$ cat src/rtl/rf_write_arbiter_pkg.sv
// Shared definitions for the register-file write arbiter.
// Holds the default widths, the register count and the
// controller state encoding.
package rf_pkg;

    localparam int RF_DATA_W   = 32;
    localparam int RF_ADDR_W   = 5;
    localparam int RF_NUM_REGS = 32;

    // INIT clears the register file. RUN serves the writeback requesters.
    typedef enum logic {
        INIT = 1'b0,
        RUN  = 1'b1
    } rf_state_t;

endpackage

$ cat src/rtl/rf_write_arbiter_if.sv
// Bundle of requester handshakes and register-file write-port signals.
//   master : the requester / register-file side (drives valid, addr, data).
//   slave  : the arbiter (drives ready, rf_we, rf_addr, rf_wd, init_done).
interface rf_write_arbiter_if #(
    parameter int DATA_W = 32,
    parameter int ADDR_W = 5
);
    logic              req0_valid;
    logic [ADDR_W-1:0] req0_addr;
    logic [DATA_W-1:0] req0_data;
    logic              req0_ready;
    logic              req1_valid;
    logic [ADDR_W-1:0] req1_addr;
    logic [DATA_W-1:0] req1_data;
    logic              req1_ready;
    logic              rf_we;
    logic [ADDR_W-1:0] rf_addr;
    logic [DATA_W-1:0] rf_wd;
    logic              init_done;

    modport master (
        output req0_valid, req0_addr, req0_data,
        output req1_valid, req1_addr, req1_data,
        input  req0_ready, req1_ready,
        input  rf_we, rf_addr, rf_wd, init_done
    );

    modport slave (
        input  req0_valid, req0_addr, req0_data,
        input  req1_valid, req1_addr, req1_data,
        output req0_ready, req1_ready,
        output rf_we, rf_addr, rf_wd, init_done
    );
endinterface

$ cat src/rtl/rf_write_arbiter_rr_arb2.sv
// Two-requester round-robin arbiter. It is purely combinational,
// and the pointer register lives in the parent.
//   valid[1:0] : request vector (bit 0 = req0)
//   ptr        : tie-break pointer (0 selects req0)
//   grant[1:0] : one-hot grant, or zero when no request
//   next_ptr   : after a grant, points at the non-granted requester
module rr_arb2 (
    input  logic [1:0] valid,
    input  logic       ptr,
    output logic [1:0] grant,
    output logic       next_ptr
);
    always_comb begin
        grant    = '0;
        next_ptr = ptr;
        case (valid)
            2'b01:   grant = 2'b01;
            2'b10:   grant = 2'b10;
            2'b11:   grant = ptr ? 2'b10 : 2'b01;
            default: grant = '0;
        endcase
        if (grant[0]) begin
            next_ptr = 1'b1;
        end else if (grant[1]) begin
            next_ptr = 1'b0;
        end
    end
endmodule

$ cat src/rtl/rf_write_arbiter.sv
// Owner of the register-file write port (A3/WD3/WE3).
// After reset, the arbiter sweeps every register to zero because the storage
// has no reset. It then shares the port round-robin between req0 (ALU
// writeback) and req1 (load/multi-cycle writeback) through a registered
// output stage.
//   clk, reset : clock and synchronous active-high reset
//   bus        : requester handshakes, rf_we/rf_addr/rf_wd and init_done
module rf_write_arbiter
    import rf_pkg::*;
#(
    parameter int DATA_W    = RF_DATA_W,
    parameter int ADDR_W    = RF_ADDR_W,
    parameter bit INIT_ZERO = 1'b1
) (
    input  logic               clk,
    input  logic               reset,
    rf_write_arbiter_if.slave  bus
);
    rf_state_t         state_q, state_d;
    logic [ADDR_W-1:0] cnt_q, cnt_d;
    logic              rr_ptr_q, rr_ptr_d;
    logic              rf_we_q, rf_we_d;
    logic [ADDR_W-1:0] rf_addr_q, rf_addr_d;
    logic [DATA_W-1:0] rf_wd_q, rf_wd_d;

    logic              run;
    logic [1:0]        arb_valid;
    logic [1:0]        grant;
    logic              arb_next_ptr;
    logic [ADDR_W-1:0] sel_addr;
    logic [DATA_W-1:0] sel_data;

    assign run = (state_q == RUN);

    // Valids are gated with RUN, so the ready outputs stay low during the sweep.
    assign arb_valid = {bus.req1_valid, bus.req0_valid} & {2{run}};

    rr_arb2 u_arb (
        .valid    (arb_valid),
        .ptr      (rr_ptr_q),
        .grant    (grant),
        .next_ptr (arb_next_ptr)
    );

    assign bus.req0_ready = grant[0];
    assign bus.req1_ready = grant[1];

    assign sel_addr = grant[1] ? bus.req1_addr : bus.req0_addr;
    assign sel_data = grant[1] ? bus.req1_data : bus.req0_data;

    always_comb begin
        state_d   = state_q;
        cnt_d     = cnt_q;
        rr_ptr_d  = rr_ptr_q;
        rf_we_d   = 1'b0;
        rf_addr_d = rf_addr_q;
        rf_wd_d   = rf_wd_q;
        case (state_q)
            INIT: begin
                if (INIT_ZERO) begin
                    rf_we_d   = 1'b1;
                    rf_addr_d = cnt_q;
                    rf_wd_d   = '0;
                    cnt_d     = cnt_q + ADDR_W'(1);
                    if (cnt_q == '1) begin
                        state_d = RUN;
                    end
                end else begin
                    state_d = RUN;
                end
            end
            RUN: begin
                if (grant != 2'b00) begin
                    rr_ptr_d = arb_next_ptr;
                    // x0 is hardwired to zero. The write is accepted but dropped,
                    // and the output stage keeps its previous addr/data.
                    if (sel_addr != '0) begin
                        rf_we_d   = 1'b1;
                        rf_addr_d = sel_addr;
                        rf_wd_d   = sel_data;
                    end
                end
            end
            default: state_d = INIT;
        endcase
    end

    always_ff @(posedge clk) begin
        if (reset) begin
            state_q   <= INIT;
            cnt_q     <= '0;
            rr_ptr_q  <= 1'b0;
            rf_we_q   <= 1'b0;
            rf_addr_q <= '0;
            rf_wd_q   <= '0;
        end else begin
            state_q   <= state_d;
            cnt_q     <= cnt_d;
            rr_ptr_q  <= rr_ptr_d;
            rf_we_q   <= rf_we_d;
            rf_addr_q <= rf_addr_d;
            rf_wd_q   <= rf_wd_d;
        end
    end

    assign bus.rf_we     = rf_we_q;
    assign bus.rf_addr   = rf_addr_q;
    assign bus.rf_wd     = rf_wd_q;
    assign bus.init_done = run;

endmodule

$ cat src/flat_wrapper.sv
// flat-port wrapper written by rule: the top's interface ports become plain ports
module rf_write_arbiter_flat import rf_pkg::*;
#(
    parameter int DATA_W    = RF_DATA_W,
    parameter int ADDR_W    = RF_ADDR_W,
    parameter bit INIT_ZERO = 1'b1
)
  (clk, reset, bus_req0_valid, bus_req0_addr, bus_req0_data, bus_req1_valid, bus_req1_addr, bus_req1_data, bus_req0_ready, bus_req1_ready, bus_rf_we, bus_rf_addr, bus_rf_wd, bus_init_done);
  rf_write_arbiter_if #(.DATA_W(DATA_W), .ADDR_W(ADDR_W)) bus_i ();
  input  logic clk;
  input  logic reset;
  input wire logic [$bits(bus_i.req0_valid)-1:0] bus_req0_valid;
  input wire logic [$bits(bus_i.req0_addr)-1:0] bus_req0_addr;
  input wire logic [$bits(bus_i.req0_data)-1:0] bus_req0_data;
  input wire logic [$bits(bus_i.req1_valid)-1:0] bus_req1_valid;
  input wire logic [$bits(bus_i.req1_addr)-1:0] bus_req1_addr;
  input wire logic [$bits(bus_i.req1_data)-1:0] bus_req1_data;
  output wire logic [$bits(bus_i.req0_ready)-1:0] bus_req0_ready;
  output wire logic [$bits(bus_i.req1_ready)-1:0] bus_req1_ready;
  output wire logic [$bits(bus_i.rf_we)-1:0] bus_rf_we;
  output wire logic [$bits(bus_i.rf_addr)-1:0] bus_rf_addr;
  output wire logic [$bits(bus_i.rf_wd)-1:0] bus_rf_wd;
  output wire logic [$bits(bus_i.init_done)-1:0] bus_init_done;
  assign bus_i.req0_valid = bus_req0_valid;
  assign bus_i.req0_addr = bus_req0_addr;
  assign bus_i.req0_data = bus_req0_data;
  assign bus_i.req1_valid = bus_req1_valid;
  assign bus_i.req1_addr = bus_req1_addr;
  assign bus_i.req1_data = bus_req1_data;
  assign bus_req0_ready = bus_i.req0_ready;
  assign bus_req1_ready = bus_i.req1_ready;
  assign bus_rf_we = bus_i.rf_we;
  assign bus_rf_addr = bus_i.rf_addr;
  assign bus_rf_wd = bus_i.rf_wd;
  assign bus_init_done = bus_i.init_done;
  rf_write_arbiter #(.DATA_W(DATA_W), .ADDR_W(ADDR_W), .INIT_ZERO(INIT_ZERO)) u_core (.clk(clk), .reset(reset), .bus(bus_i));
endmodule
$ cat config.mk
export PLATFORM = asap7
export DESIGN_NAME = rf_write_arbiter_flat
export DESIGN_NICKNAME = d
export VERILOG_FILES = /design/src/rtl/rf_write_arbiter_pkg.sv /design/src/rtl/rf_write_arbiter_if.sv /design/src/rtl/rf_write_arbiter_rr_arb2.sv /design/src/rtl/rf_write_arbiter.sv /design/src/flat_wrapper.sv
export SDC_FILE = /design/constraint.sdc
export NUM_CORES = 1
export LEC_CHECK = 0
export BUFFER_PORTS_ARGS = -buffer_cell BUFx2_ASAP7_75t_R
export CORE_MARGIN = 2
export CORE_UTILIZATION = 30
export CORNER = TC
export CTS_CLUSTER_SIZE = 8
export DETAILED_ROUTE_END_ITERATION = 8
export HOLD_SLACK_MARGIN = 2.0
export RECOVER_POWER = 25
export SYNTH_ARGS = -nofsm -noshare
export SYNTH_HDL_FRONTEND = slang
export SYNTH_HIERARCHICAL = 1
export SYNTH_MINIMUM_KEEP_SIZE = 0
export SYNTH_SLANG_ARGS = --single-unit
$ cat constraint.sdc
# times in ps, capacitances in fF
create_clock -name clk -period 840 [get_ports clk]
set_input_delay 84 -clock clk [delete_from_list [all_inputs] [get_ports clk]]
set_output_delay 84 -clock clk [all_outputs]
set_load 3 [all_outputs]
$ cat asap7_excerpts/config.mk
# From asap7/config.mk (excerpt)
# A value set with ?= is a default, which the design's own settings replace.
export DONT_USE_CELLS          = *x1p*_ASAP7* *xp*_ASAP7*
export DONT_USE_CELLS          += SDF* ICG*
export IO_PLACER_H             ?= M4
export IO_PLACER_V             ?= M5
export PLACE_DENSITY ?= 0.60
export MIN_ROUTING_LAYER       ?= M2
export MIN_CLK_ROUTING_LAYER   ?= M4
export MAX_ROUTING_LAYER       ?= M7
$ cat asap7_excerpts/tech.lef
# From asap7/lef/asap7_tech_1x_201209.lef (excerpt)
LAYER M2
  TYPE ROUTING ;
  DIRECTION HORIZONTAL ;
  WIDTH 0.018 ;
  PITCH 0.045 0.036 ;
END M2
LAYER M3
  TYPE ROUTING ;
  DIRECTION VERTICAL ;
  PITCH 0.036 ;
  WIDTH 0.018 ;
END M3
LAYER M4
  TYPE ROUTING ;
  DIRECTION HORIZONTAL ;
  PITCH 0.048 ;
  WIDTH 0.024 ;
END M4
LAYER M5
  TYPE ROUTING ;
  DIRECTION VERTICAL ;
  PITCH 0.048 ;
  WIDTH 0.024 ;
END M5
LAYER M6
  TYPE ROUTING ;
  DIRECTION HORIZONTAL ;
  PITCH 0.064 ;
  WIDTH 0.032 ;
END M6
LAYER M7
  TYPE ROUTING ;
  DIRECTION VERTICAL ;
  PITCH 0.064 ;
  WIDTH 0.032 ;
  TYPE ROUTING ;
  DIRECTION VERTICAL ;
END M7
# From asap7/lef/asap7sc7p5t_28_R_1x_220121a.lef (excerpt)
SITE asap7sc7p5t
  CLASS CORE ;
  SIZE 0.054 BY 0.270 ;
END asap7sc7p5t
$ cat asap7_excerpts/setRC.tcl
# From asap7/setRC.tcl (excerpt)
# Resistance in kohm and capacitance in fF, per um of wire. Final timing uses extracted values instead.
set_layer_rc -layer M2 -resistance 4.62311E-02 -capacitance 1.84542E-01
set_layer_rc -layer M3 -resistance 3.63251E-02 -capacitance 1.53955E-01
set_layer_rc -layer M4 -resistance 2.03083E-02 -capacitance 1.89434E-01
set_layer_rc -layer M5 -resistance 1.93005E-02 -capacitance 1.71593E-01
set_layer_rc -layer M6 -resistance 1.18619E-02 -capacitance 1.76146E-01
set_layer_rc -layer M7 -resistance 1.25311E-02 -capacitance 1.47030E-01
set_wire_rc -signal -resistance 3.23151E-02 -capacitance 1.73323E-01
set_wire_rc -clock -resistance 5.13971E-02 -capacitance 1.44549E-01
$ cat asap7_excerpts/cells.lib
/* An excerpt, not the whole library; the values are those that the flow read. Cells: for some kinds
   of gate, the type with the most total area after synthesis of the first run. Some cells of the
   worst setup path after layout of the first run are included. Delay tables are given for some arcs
   of that path, cut to the rows and columns near its slews and loads. Further tables are examples,
   with their first few index points only. Units and nominal conditions, the same in each file, are
   given once. Other cells, attributes and tables are omitted. */
/* asap7/lib/NLDM/asap7sc7p5t_AO_RVT_TT_nldm_211120.lib.gz */
library (asap7sc7p5t_AO_RVT_TT_nldm_211120) {
  delay_model : table_lookup;
  capacitive_load_unit (1,ff);
  leakage_power_unit : "1pW";
  time_unit : "1ps";
  voltage_unit : "1V";
  nom_temperature : 25;
  nom_voltage : 0.7;
  operating_conditions (PVT_0P7V_25C) {
    process : 1;
    temperature : 25;
    voltage : 0.7;
  }
  lu_table_template (delay_template_7x7_x1) {
    variable_1 : input_net_transition;
    variable_2 : total_output_net_capacitance;
  }
  power_lut_template (power_template_7x7_x1) {
    variable_1 : input_transition_time;
    variable_2 : total_output_net_capacitance;
  }
  cell (AO211x2_ASAP7_75t_R) {
    area : 0.23328;
    pin (Y) {
      direction : output;
      function : "(A1 * A2) + (B) + (C)";
      max_capacitance : 92.16;
      timing () {
        related_pin : "A1";
        timing_sense : positive_unate;
        timing_type : combinational;
        cell_rise (delay_template_7x7_x1) {
          index_1 ("80, 160");
          index_2 ("1.44, 2.88");
          values ( \
            "47.8781, 51.8491", \
            "61.7426, 65.98" \
          );
        }
      }
    }
    pin (A1) {
      direction : input;
      capacitance : 0.904652;
    }
    pin (A2) {
      direction : input;
      capacitance : 0.85239;
    }
    pin (B) {
      direction : input;
      capacitance : 0.820134;
    }
    pin (C) {
      direction : input;
      capacitance : 0.859869;
    }
  }
  cell (AO21x1_ASAP7_75t_R) {
    area : 0.08748;
    leakage_power () {
      value : 121.333;
    }
    pin (Y) {
      direction : output;
      function : "(A1 * A2) + (B)";
      max_capacitance : 46.08;
      internal_power () {
        related_pin : "B";
        when : "(!A1 * !A2)";
        rise_power (power_template_7x7_x1) {
          index_1 ("5, 10, 20");
          index_2 ("0.72, 1.44");
          values ( \
            "0.101072, 0.105126", \
            "0.096912, 0.100737", \
            "0.092836, 0.0960597" \
          );
        }
      }
    }
    pin (A1) {
      direction : input;
      capacitance : 0.556025;
    }
    pin (A2) {
      direction : input;
      capacitance : 0.57002;
    }
    pin (B) {
      direction : input;
      capacitance : 0.570737;
    }
  }
}
/* asap7/lib/NLDM/asap7sc7p5t_INVBUF_RVT_TT_nldm_220122.lib.gz */
library (asap7sc7p5t_INVBUF_RVT_TT_nldm_211120) {
  lu_table_template (delay_template_7x7_x1) {
    variable_1 : input_net_transition;
    variable_2 : total_output_net_capacitance;
  }
  cell (INVx1_ASAP7_75t_R) {
    area : 0.04374;
    pin (Y) {
      direction : output;
      function : "!A";
      max_capacitance : 46.08;
      timing () {
        related_pin : "A";
        timing_sense : negative_unate;
        timing_type : combinational;
        cell_rise (delay_template_7x7_x1) {
          index_1 ("40, 80, 160, 320");
          index_2 ("2.88, 5.76, 11.52");
          values ( \
            "28.2361, 39.9619, 62.513", \
            "38.7407, 54.3196, 77.9532", \
            "53.061, 74.7708, 106.1", \
            "72.259, 102.852, 146.785" \
          );
        }
      }
    }
    pin (A) {
      direction : input;
      capacitance : 0.619928;
    }
  }
}
/* asap7/lib/NLDM/asap7sc7p5t_SEQ_RVT_TT_nldm_220123.lib */
library (asap7sc7p5t_SEQ_RVT_TT_nldm_220123) {
  power_lut_template (passive_power_template_7x1) {
    variable_1 : input_transition_time;
  }
  cell (DFFHQNx1_ASAP7_75t_R) {
    area : 0.2916;
    leakage_power () {
      value : 229.737;
    }
    pin (QN) {
      direction : output;
      function : "IQN";
      max_capacitance : 46.08;
    }
    pin (CLK) {
      direction : input;
      capacitance : 0.474736;
      internal_power () {
        when : "(!D * !QN)";
        fall_power (passive_power_template_7x1) {
          index_1 ("5, 10, 20");
          values ( \
            "0.573837, 0.570405, 0.564506" \
          );
        }
      }
    }
    pin (D) {
      direction : input;
      capacitance : 0.558822;
    }
    ff (IQN,IQNN) {
      clocked_on : "CLK";
      next_state : "!D";
    }
  }
}
/* asap7/lib/NLDM/asap7sc7p5t_SIMPLE_RVT_TT_nldm_211120.lib.gz */
library (asap7sc7p5t_SIMPLE_RVT_TT_nldm_211120) {
  lu_table_template (delay_template_7x7_x1) {
    variable_1 : input_net_transition;
    variable_2 : total_output_net_capacitance;
  }
  cell (AND2x2_ASAP7_75t_R) {
    area : 0.08748;
    leakage_power () {
      value : 149.786;
    }
    pin (Y) {
      direction : output;
      function : "(A * B)";
      max_capacitance : 92.16;
    }
    pin (A) {
      direction : input;
      capacitance : 0.483326;
    }
    pin (B) {
      direction : input;
      capacitance : 0.526322;
    }
  }
  cell (AND2x4_ASAP7_75t_R) {
    area : 0.1458;
    pin (Y) {
      direction : output;
      function : "(A * B)";
      max_capacitance : 184.32;
      timing () {
        related_pin : "B";
        timing_sense : positive_unate;
        timing_type : combinational;
        cell_fall (delay_template_7x7_x1) {
          index_1 ("5, 10, 20");
          index_2 ("11.52, 23.04, 46.08, 92.16");
          values ( \
            "26.6195, 36.3017, 55.1706, 92.8013", \
            "28.2811, 37.9827, 56.8738, 94.4759", \
            "31.7598, 41.4438, 60.4536, 98.0235" \
          );
        }
      }
    }
    pin (A) {
      direction : input;
      capacitance : 1.02282;
    }
    pin (B) {
      direction : input;
      capacitance : 0.986417;
    }
  }
  cell (NAND2x1_ASAP7_75t_R) {
    area : 0.08748;
    pin (Y) {
      direction : output;
      function : "(!A) + (!B)";
      max_capacitance : 46.08;
      timing () {
        related_pin : "A";
        timing_sense : negative_unate;
        timing_type : combinational;
        cell_rise (delay_template_7x7_x1) {
          index_1 ("10, 20, 40");
          index_2 ("0.72, 1.44");
          values ( \
            "12.0925, 15.154", \
            "15.7507, 18.7545", \
            "21.3315, 25.3203" \
          );
        }
      }
    }
    pin (A) {
      direction : input;
      capacitance : 0.990183;
    }
    pin (B) {
      direction : input;
      capacitance : 0.990331;
    }
  }
  cell (NOR2x1_ASAP7_75t_R) {
    area : 0.08748;
    leakage_power () {
      value : 82.0628;
    }
    pin (Y) {
      direction : output;
      function : "(!A * !B)";
      max_capacitance : 46.08;
    }
    pin (A) {
      direction : input;
      capacitance : 1.00136;
    }
    pin (B) {
      direction : input;
      capacitance : 1.01718;
    }
  }
  cell (OR3x1_ASAP7_75t_R) {
    area : 0.08748;
    pin (Y) {
      direction : output;
      function : "(A) + (B) + (C)";
      max_capacitance : 46.08;
      timing () {
        related_pin : "B";
        timing_sense : positive_unate;
        timing_type : combinational;
        cell_fall (delay_template_7x7_x1) {
          index_1 ("80, 160, 320");
          index_2 ("0.72, 1.44");
          values ( \
            "42.1911, 46.0072", \
            "52.2049, 56.285", \
            "67.7803, 72.1708" \
          );
        }
      }
    }
    pin (A) {
      direction : input;
      capacitance : 0.591509;
    }
    pin (B) {
      direction : input;
      capacitance : 0.553062;
    }
    pin (C) {
      direction : input;
      capacitance : 0.553348;
    }
  }
}
---- The excerpt's cells in the synthesized netlist of the first run ----
cells by type
  library cell                   count  area (um^2)
  DFFHQNx1                       45     13.122
  AO21x1                         68     5.949
  AND2x2                         37     3.237
  NOR2x1                         34     2.974
  INVx1                          46     2.012
  OR3x1                          12     1.050
  NAND2x1                        10     0.875
  AO211x2                        1      0.233
  AND2x4                         1      0.146
  types not in the excerpt (16)  84     8.063
  all cells                      338    37.660

---- Slew, load and delay along the final worst setup path of the first run ----
Loads are pin plus wire capacitance. Wire resistance can move a delay away from a plain table lookup.
launch
  path type ............................... register -> register
  clock arrival at the launching flip-flop .. 56.8 ps
arc by arc
  library cell  arc        transitions   wire delay to the input (ps)  input transition (ps)  load capacitance (fF)  cell delay (ps)
  DFFHQNx1      CLK -> QN  rise -> fall  0.0                           25.4                   10.46                  94.5
  INVx1         A -> Y     fall -> rise  0.4                           87.7                   6.10                   57.4
  AND2x2        A -> Y     rise -> rise  0.3                           71.8                   2.81                   34.9
  NAND2x2       B -> Y     rise -> fall  0.2                           18.9                   2.34                   11.8
  AND2x4        B -> Y     fall -> fall  0.1                           13.6                   31.19                  39.6
  INVx2         A -> Y     fall -> rise  13.5                          75.6                   24.69                  76.4
  AO211x2       A1 -> Y    rise -> rise  8.4                           126.1                  2.61                   59.1
  OAI21x1       A1 -> Y    rise -> fall  0.2                           20.4                   26.79                  80.0
  OR3x1         B -> Y     fall -> fall  6.1                           184.0                  1.12                   56.8
  NAND2x1       A -> Y     fall -> rise  0.1                           18.5                   0.60                   14.7
end of the path
  arrival ................................. 611.4 ps
  required time ........................... 884.1 ps
  setup slack ............................. 272.7 ps

==> results of run 1 <==
==> cells in the final DEF (no fill, tap or decap) <==
master and instances:
OA211x2 5, BUFx2 122, AO32x1 1, OR3x1 12
AO21x1 68, AND2x4 1, INVx1 46, INVx2 1
AO211x2 1, OR5x1 2, AOI21x1 2, INVx3 1
AND2x2 37, DFFHQNx1 45, XOR2x2 1, OA21x2 3
NOR2x1 34, AND3x1 36, NAND2x2 1, OAI21x1 5
OR2x2 1, OR4x1 1, BUFx4 5, NAND2x1 10
==> where the power goes <==
group | internal [mW] | switching, mW | total [mW]
Combinational | 0.00749 | 0.00509 | 0.0126
Clock | 0.0143 | 0.0193 | 0.0336
Sequential | 0.0636 | 0.000572 | 0.0642
==> worst paths after layout <==
check                         from                    end  slack (ps)  depth (start not counted)
max           u_core/bus.init_done  u_core/bus.rf_addr[3]         273                          9
min reg2reg  u_core/bus.rf_addr[3]  u_core/bus.rf_addr[3]          62                          2
min          u_core/bus.rf_addr[3]  u_core/bus.rf_addr[3]          62                          2
max reg2reg   u_core/bus.init_done  u_core/bus.rf_addr[3]         273                          9
==> cell families after synthesis <==
| family | Yosys count |
|---|---|
| buffers and inverters | 72 |
| flip-flops | 45 |
| XOR/XNOR | 1 |
| AND/OR/NAND/NOR | 135 |
| AO/OA/AOI/OAI | 85 |
==> final cells by class <==
| cell class | instances | area (µm²) | share of cell area, % |
|---|---|---|---|
| Tap cell | 80 | 2.33 | 4.95 |
| Timing Repair Buffer | 119 | 8.68 | 18.4 |
| Inverter | 48 | 2.14 | 4.54 |
| Clock buffer | 8 | 0.729 | 1.55 |
| Multi-Input combinational cell | 221 | 20.2 | 42.8 |
| Sequential cell | 45 | 13.1 | 27.8 |
==> routing by layer <==
layer	vias up	wire length [µm]	global-route usage, %
M5	0	78	2.17
M1	1294	-	-
M6	0	0	0
M2	1526	383	10.7
M3	217	411	9.40
M4	61	125	2.92
M7	-	0	0
==> flip-flops by register name, summed over array words and instances (netlist names) <==
signal	cells
u_core/bus.rf_we	1
u_core/rr_ptr_q	1
u_core/bus.init_done	1
u_core/bus.rf_addr	5
u_core/cnt_q	5
u_core/bus.rf_wd	32
==> critical path, stage by stage, from the launching register on <==
cell and delay (ps):
DFFHQNx1 94, INVx1 57, AND2x2 35, NAND2x2 12, AND2x4 40, INVx2 76, AO211x2 59, OAI21x1 80
OR3x1 57, NAND2x1 15
==> through the flow <==
step / cell area, µm² / setup WS, ps / hold WS, ps
global route: 47.2 / 236 / 63.9
floorplan: 37.7 / 465 / 60.1
finish: 47.2 / 273 / 61.7
detailed placement: 46.5 / 280 / 61.7
CTS: 47.2 / 280 / 62.0
global placement: 46.5 / 288 / 62.3
==> parameters.txt, run 1 <==
Parameter                              Value

Status
  Result of the run    finished clean

Route
  Via-to-Cell Ratio    5.95
  Antenna viol nets, final    0
  Post-DR wirelength/cell    1.92 µm
  Total via count after detailed routing    3098
  Initial detailed-routing violation count    51
  Drc violations    0
  Detailed Routing Iterations Pass 1    4
  Total wire length    998 µm

Pwr
  Worst VDD drop    0.886 mV
  Leakage Power    46.3 nW
  P per Cell Area    2340 nW/µm²
  Total chip power    110 µW

Synthesis
  Top cell types by occurrence after synthesis    AO21x1, INVx1, DFFHQNx1
  Post-synthesis instance area    37.7 µm²
  Area share of the leading cell type in the synthesized netlist    34.8%
  Synthesized net count    416
  Most instantiated flip-flop cell in the synthesis netlist    DFFHQNx1
  Synthesized flop and latch total    45
  Combinational family with the most area after synthesis    simple AND/OR/NAND/NOR gates
  Seq/Total Area, Yosys    34.8%
  Share of synthesized cell area in and, or, nand and nor gates    31.9%
  Ys async rst share    0%
  Cell accounting for the most synthesized area    DFFHQNx1
  Synthesized-area fraction occupied by xor and xnor cells    0.426%
  Most repeated cell in the gate-level netlist after synthesis    AO21x1
  Synth warn    34
  Synthesized area per cell    0.111 µm²
  Post-synthesis compound-gate area fraction    21.3%
  Top post-synthesis cells by area    DFFHQNx1, AO21x1, AND2x2
  Count of cell types in the netlist    25
  Post-Syn Instances    338
  Share of synthesized cell area in full adder, half adder and majority cells    0%

Place
  Number of placed cells counting well taps    513
  Port-buffer cells    118
  Detailed-placement wirelength estimate    760 µm
  Gpl congestion    0.526

Worst setup path
  Endpoint required time on the critical path    884 ps
  Worst setup path category    reg2reg
  Critical path arrival    611 ps
  Kind of launch point of the worst setup path    flop
  Critical Path Sink Type    flop
  Maximum fanout count along the critical path    46

Clocking
  Hold_buf cts    0
  Number of levels in the clock H-tree    2
  Clock latency on the worst-skew pair    57 ps
  Buffers inserted during post-CTS setup optimization    0
  Number of resized instances in the post-cts repair step    0
  TritonCTS clock tree    built
  TritonCTS sink count    45
  Library cell used as clock root buffer    BUFx4
  Clock buffer count from CTS    5
  Clock transition at the register clock pins on the worst setup and hold paths after CTS    25 ps
  Maximum clock path buffer count    2

STA
  Min Tclk post-route    567 ps
  Final period utilization    67.5%
  Sum Neg Setup Slack    0 ps
  Final Hold Fails    0
  Max Clock Skew    3.65 ps
  Setup repair after global routing missed its margin    false
  Worst Max-Slew Pin Slew    256 ps
  Setup Viol. Count Final    0
  F_max    1.76 GHz
  Relative max-transition margin    20.1%
  Final count of pins violating max slew    0

Worst hold path
  Class of the tightest hold or removal check    reg2reg

Floorplanning
  Initial standard-cell utilization of the core    31.3%
  Cell row count    40
  Floorplan die height    15.2 µm
  DIE AREA    231 µm²
  Total I/O pin count    119
  Chip width    15.2 µm
  Core outline area    120 µm²

Layout
  Fill count    667
  Count of placed standard cells in the final layout, fillers left out    521
  Utilization of the core after routing    39.3%
  Synth-to-layout area growth    25.2%
  Fraction of layout instances using a drive strength above 1    40.6%
  Antenna diodes    0
  Net count reported at finish    518

Job
  # Max-Cap Violations    0

GRT
  Largest net degree at the start of global routing    47
  Remaining Overflow, GRT    0
  Number of global-route vias before repair    3049
  Total track usage    5.11%
  Wire length of the first global-routing pass    1.54 mm
Power figures use the tool's default switching activity.
==> run 2, diff against run 1 <==
==> constraint.sdc (replaced) <==
# times in ps, capacitances in fF
create_clock -name clk -period 490 [get_ports clk]
set_input_delay 49 -clock clk [delete_from_list [all_inputs] [get_ports clk]]
set_output_delay 49 -clock clk [all_outputs]
set_load 3 [all_outputs]
==> run 2 against run 1 <==
Effect of this change: count of clock-buffer cells in the layout decreased by 1; clock power up 70%; first-iteration DRC count stayed put; utilization increased by 0.27 points; cell area grew 0.68%; largest cell class unchanged; largest power group unchanged.
==> parameters.txt, run 2 (synthesis results as in run 1) <==
Parameter                              Value

Status
  Result of the run    finished clean

Clocking
  Clock transition at the register clock pins on the worst setup and hold paths after CTS    25 ps (about the same)
  Number of levels in the clock H-tree    2 (unchanged)
  Maximum clock path buffer count    2 (unchanged)
  Clock latency on the worst-skew pair    56 ps (about the same)
  Library cell used as clock root buffer    BUFx4
  TritonCTS clock tree    built
  Buffers inserted during post-CTS setup optimization    0 (unchanged)
  Clock buffer count from CTS    5 (unchanged)
  TritonCTS sink count    45 (unchanged)

STA
  Setup repair after global routing missed its margin    false
  Sum Neg Setup Slack    0 ps (unchanged)
  Worst Max-Slew Pin Slew    159 ps (-97.0 ps)
  Final Hold Fails    0 (unchanged)
  Final count of pins violating max slew    0 (unchanged)
  Final period utilization    94.5% (+27 points)
  Min Tclk post-route    463 ps (-104 ps)
  Hold slack    42.5 ps (-19.2 ps)
  Relative max-transition margin    50.4% (+30 points)
  Setup Viol. Count Final    0 (unchanged)
  F_max    2.16 GHz (+23%)
  Max Clock Skew    3.36 ps (-0.281 ps)

Layout
  Synth-to-layout area growth    26.1%
  Fraction of layout instances using a drive strength above 1    41.0% (+0.40 points)
  Antenna diodes    0 (unchanged)
  Summed area of non-filler cells in the final layout    47.5 µm² (+0.68%)
  Most frequent cells in the layout    BUFx2, AO21x1, INVx1
  Flip-flop count of the largest register after layout    32 (unchanged)
  Net count reported at finish    522 (+0.77%)
  Most common cell after layout, fill and taps aside    BUFx2

Worst setup path
  Logic depth of the worst setup path including buffers    9 (unchanged)
  List of cells traversed by the critical path    INVx1 > AND2x2 > NAND2x2 > AND2x4 > INVx2 > AO211x2 > OA21x2 > AND3x1 > AO21x1
  Worst flop-to-flop path startpoint    u_core/bus.init_done
  Endpoint required time on the critical path    535 ps (-350 ps)
  Endpoint of the most critical setup path    u_core/bus.rf_wd[18]
  Critical path arrival    507 ps (-104 ps)
  Slowest stage delay, CP    71 ps (-24 ps)
  Worst setup path category    reg2reg
  Slack of the worst reg-to-reg path    27 ps (-246 ps)
  Combined buffer and inverter count along the critical path    2 (unchanged)
  Critical Path Sink Type    flop
  End of the worst register-to-register path    u_core/bus.rf_wd[18]
  Maximum fanout count along the critical path    46 (unchanged)
  Launching element of the worst setup path    u_core/bus.init_done
  Kind of cell with the highest combined delay on the critical path    compound AO/OA/AOI/OAI gates
  R2R depth    9 (unchanged)
  Slowest-stage cell, CP    OA21x2
  Kind of launch point of the worst setup path    flop

Worst hold path
  Class of the tightest hold or removal check    in2reg

Floorplanning
  Total I/O pin count    119 (unchanged)
  Floorplan die height    15.2 µm (unchanged)
  Initial standard-cell utilization of the core    31.3% (unchanged)
  Chip width    15.2 µm (unchanged)
  Cell row count    40 (unchanged)
  Core outline area    120 µm² (unchanged)
  DIE AREA    231 µm² (unchanged)

GRT
  Total track usage    5.20% (+0.091 points)
  Remaining Overflow, GRT    0 (unchanged)
  Wire length of the first global-routing pass    1.56 mm (+1.2%)
  Number of global-route vias before repair    3031 (-0.59%)
  Most heavily used metal layer in global routing    M2
  Largest net degree at the start of global routing    47 (unchanged)
  M2 capacity usage during global routing    11.1% (+0.47 points)
  M3 GRT Util    9.16% (-0.24 points)
  Global Route M4 Usage    3.30% (+0.38 points)

Route
  Detailed Routing Iterations Pass 1    4 (unchanged)
  Drc violations    0 (unchanged)
  Post-DR wirelength/cell    1.91 µm (-0.17%)
  Initial detailed-routing violation count    51 (unchanged)
  Total wire length    1.00 mm (+0.40%)
  Antenna viol nets, final    0 (unchanged)
  Total via count after detailed routing    3091 (-0.23%)
  Via-to-Cell Ratio    5.90 (-0.80%)

Pwr
  Worst VDD drop    1.45 mV (+63%)
  Leakage Power    47.1 nW (+1.7%)
  P per Cell Area    3980 nW/µm² (+70%)

Place
  Gpl congestion    0.523 (-0.59%)
  Port-buffer cells    118 (unchanged)
  Cell Area, Placed    46.8 µm² (+0.75%)
  Detailed-placement wirelength estimate    803 µm (+5.7%)

Job
  # Max-Cap Violations    0 (unchanged)
run 2: changes by cell type in the layout (fill, tap and decap cells not counted), sizes merged:
cell,before,now
BUF,127,130
run 2: timing repair:
item                       4_1_cts  5_1_grt
gates resized for setup          0        0
hold buffers                     0        0
setup endpoints to repair        0        4
hold endpoints to repair         0        0
run 2: how the worst min path moves through the flow:
stage / start / end / slack [ps] / cells past startpoint
floorplan: u_core/bus.rf_addr[1] / u_core/bus.rf_addr[1] / 60 / 2
global placement: u_core/bus.rf_addr[3] / u_core/bus.rf_addr[3] / 62 / 2
detailed placement: u_core/bus.rf_addr[3] / u_core/bus.rf_addr[3] / 62 / 2
CTS: bus_req0_data[15] / u_core/bus.rf_wd[15] / 42 / 4
global route: bus_req0_data[25] / u_core/bus.rf_wd[25] / 40 / 4
finish: bus_req0_data[15] / u_core/bus.rf_wd[15] / 42 / 4
run 2: area by class of cell:
class	instances	area, µm²
tap	80	2.33
inverter	48	2.14
fill	658	72.7
sequential	45	13.1
clock buffer	7	0.700
multi-input combinational	221	20.2
timing repair buffer	123	9.03
run 2: per-layer routing:
metal	share of wire, %	wire (µm)
M3	41	410
M6	0	0
M7	0	0
M2	39	386
M4	13	131
M5	7.4	74
run 2: report_power, final:
| part | switching (mW) | internal (mW) |
|---|---|---|
| Combinational | 0.00881 | 0.0129 |
| Clock | 0.0328 | 0.0243 |
| Sequential | 0.00104 | 0.109 |
| Total | 0.0427 | 0.146 |
run 2: metrics by stage:
stage | power (mW) | utilization, % | cells | worst slack, ps
finish | 0.189 | 39.5 | 524 | 27.1
global route | 0.195 | 39.5 | 524 | 1.12
CTS | 0.191 | 39.5 | 524 | 42.3
detailed placement | 0.137 | 39.0 | 517 | 41.1
global placement | 0.137 | 39.0 | 517 | 51.2
floorplan | 0.124 | - | 338 | 115
run 2: worst min-delay path: cells and delay by family:
kind                   cells  cell delay (ps)
AO/OA/AOI/OAI              2               35
AND/OR/NAND/NOR            1               15
buffers and inverters      1               15
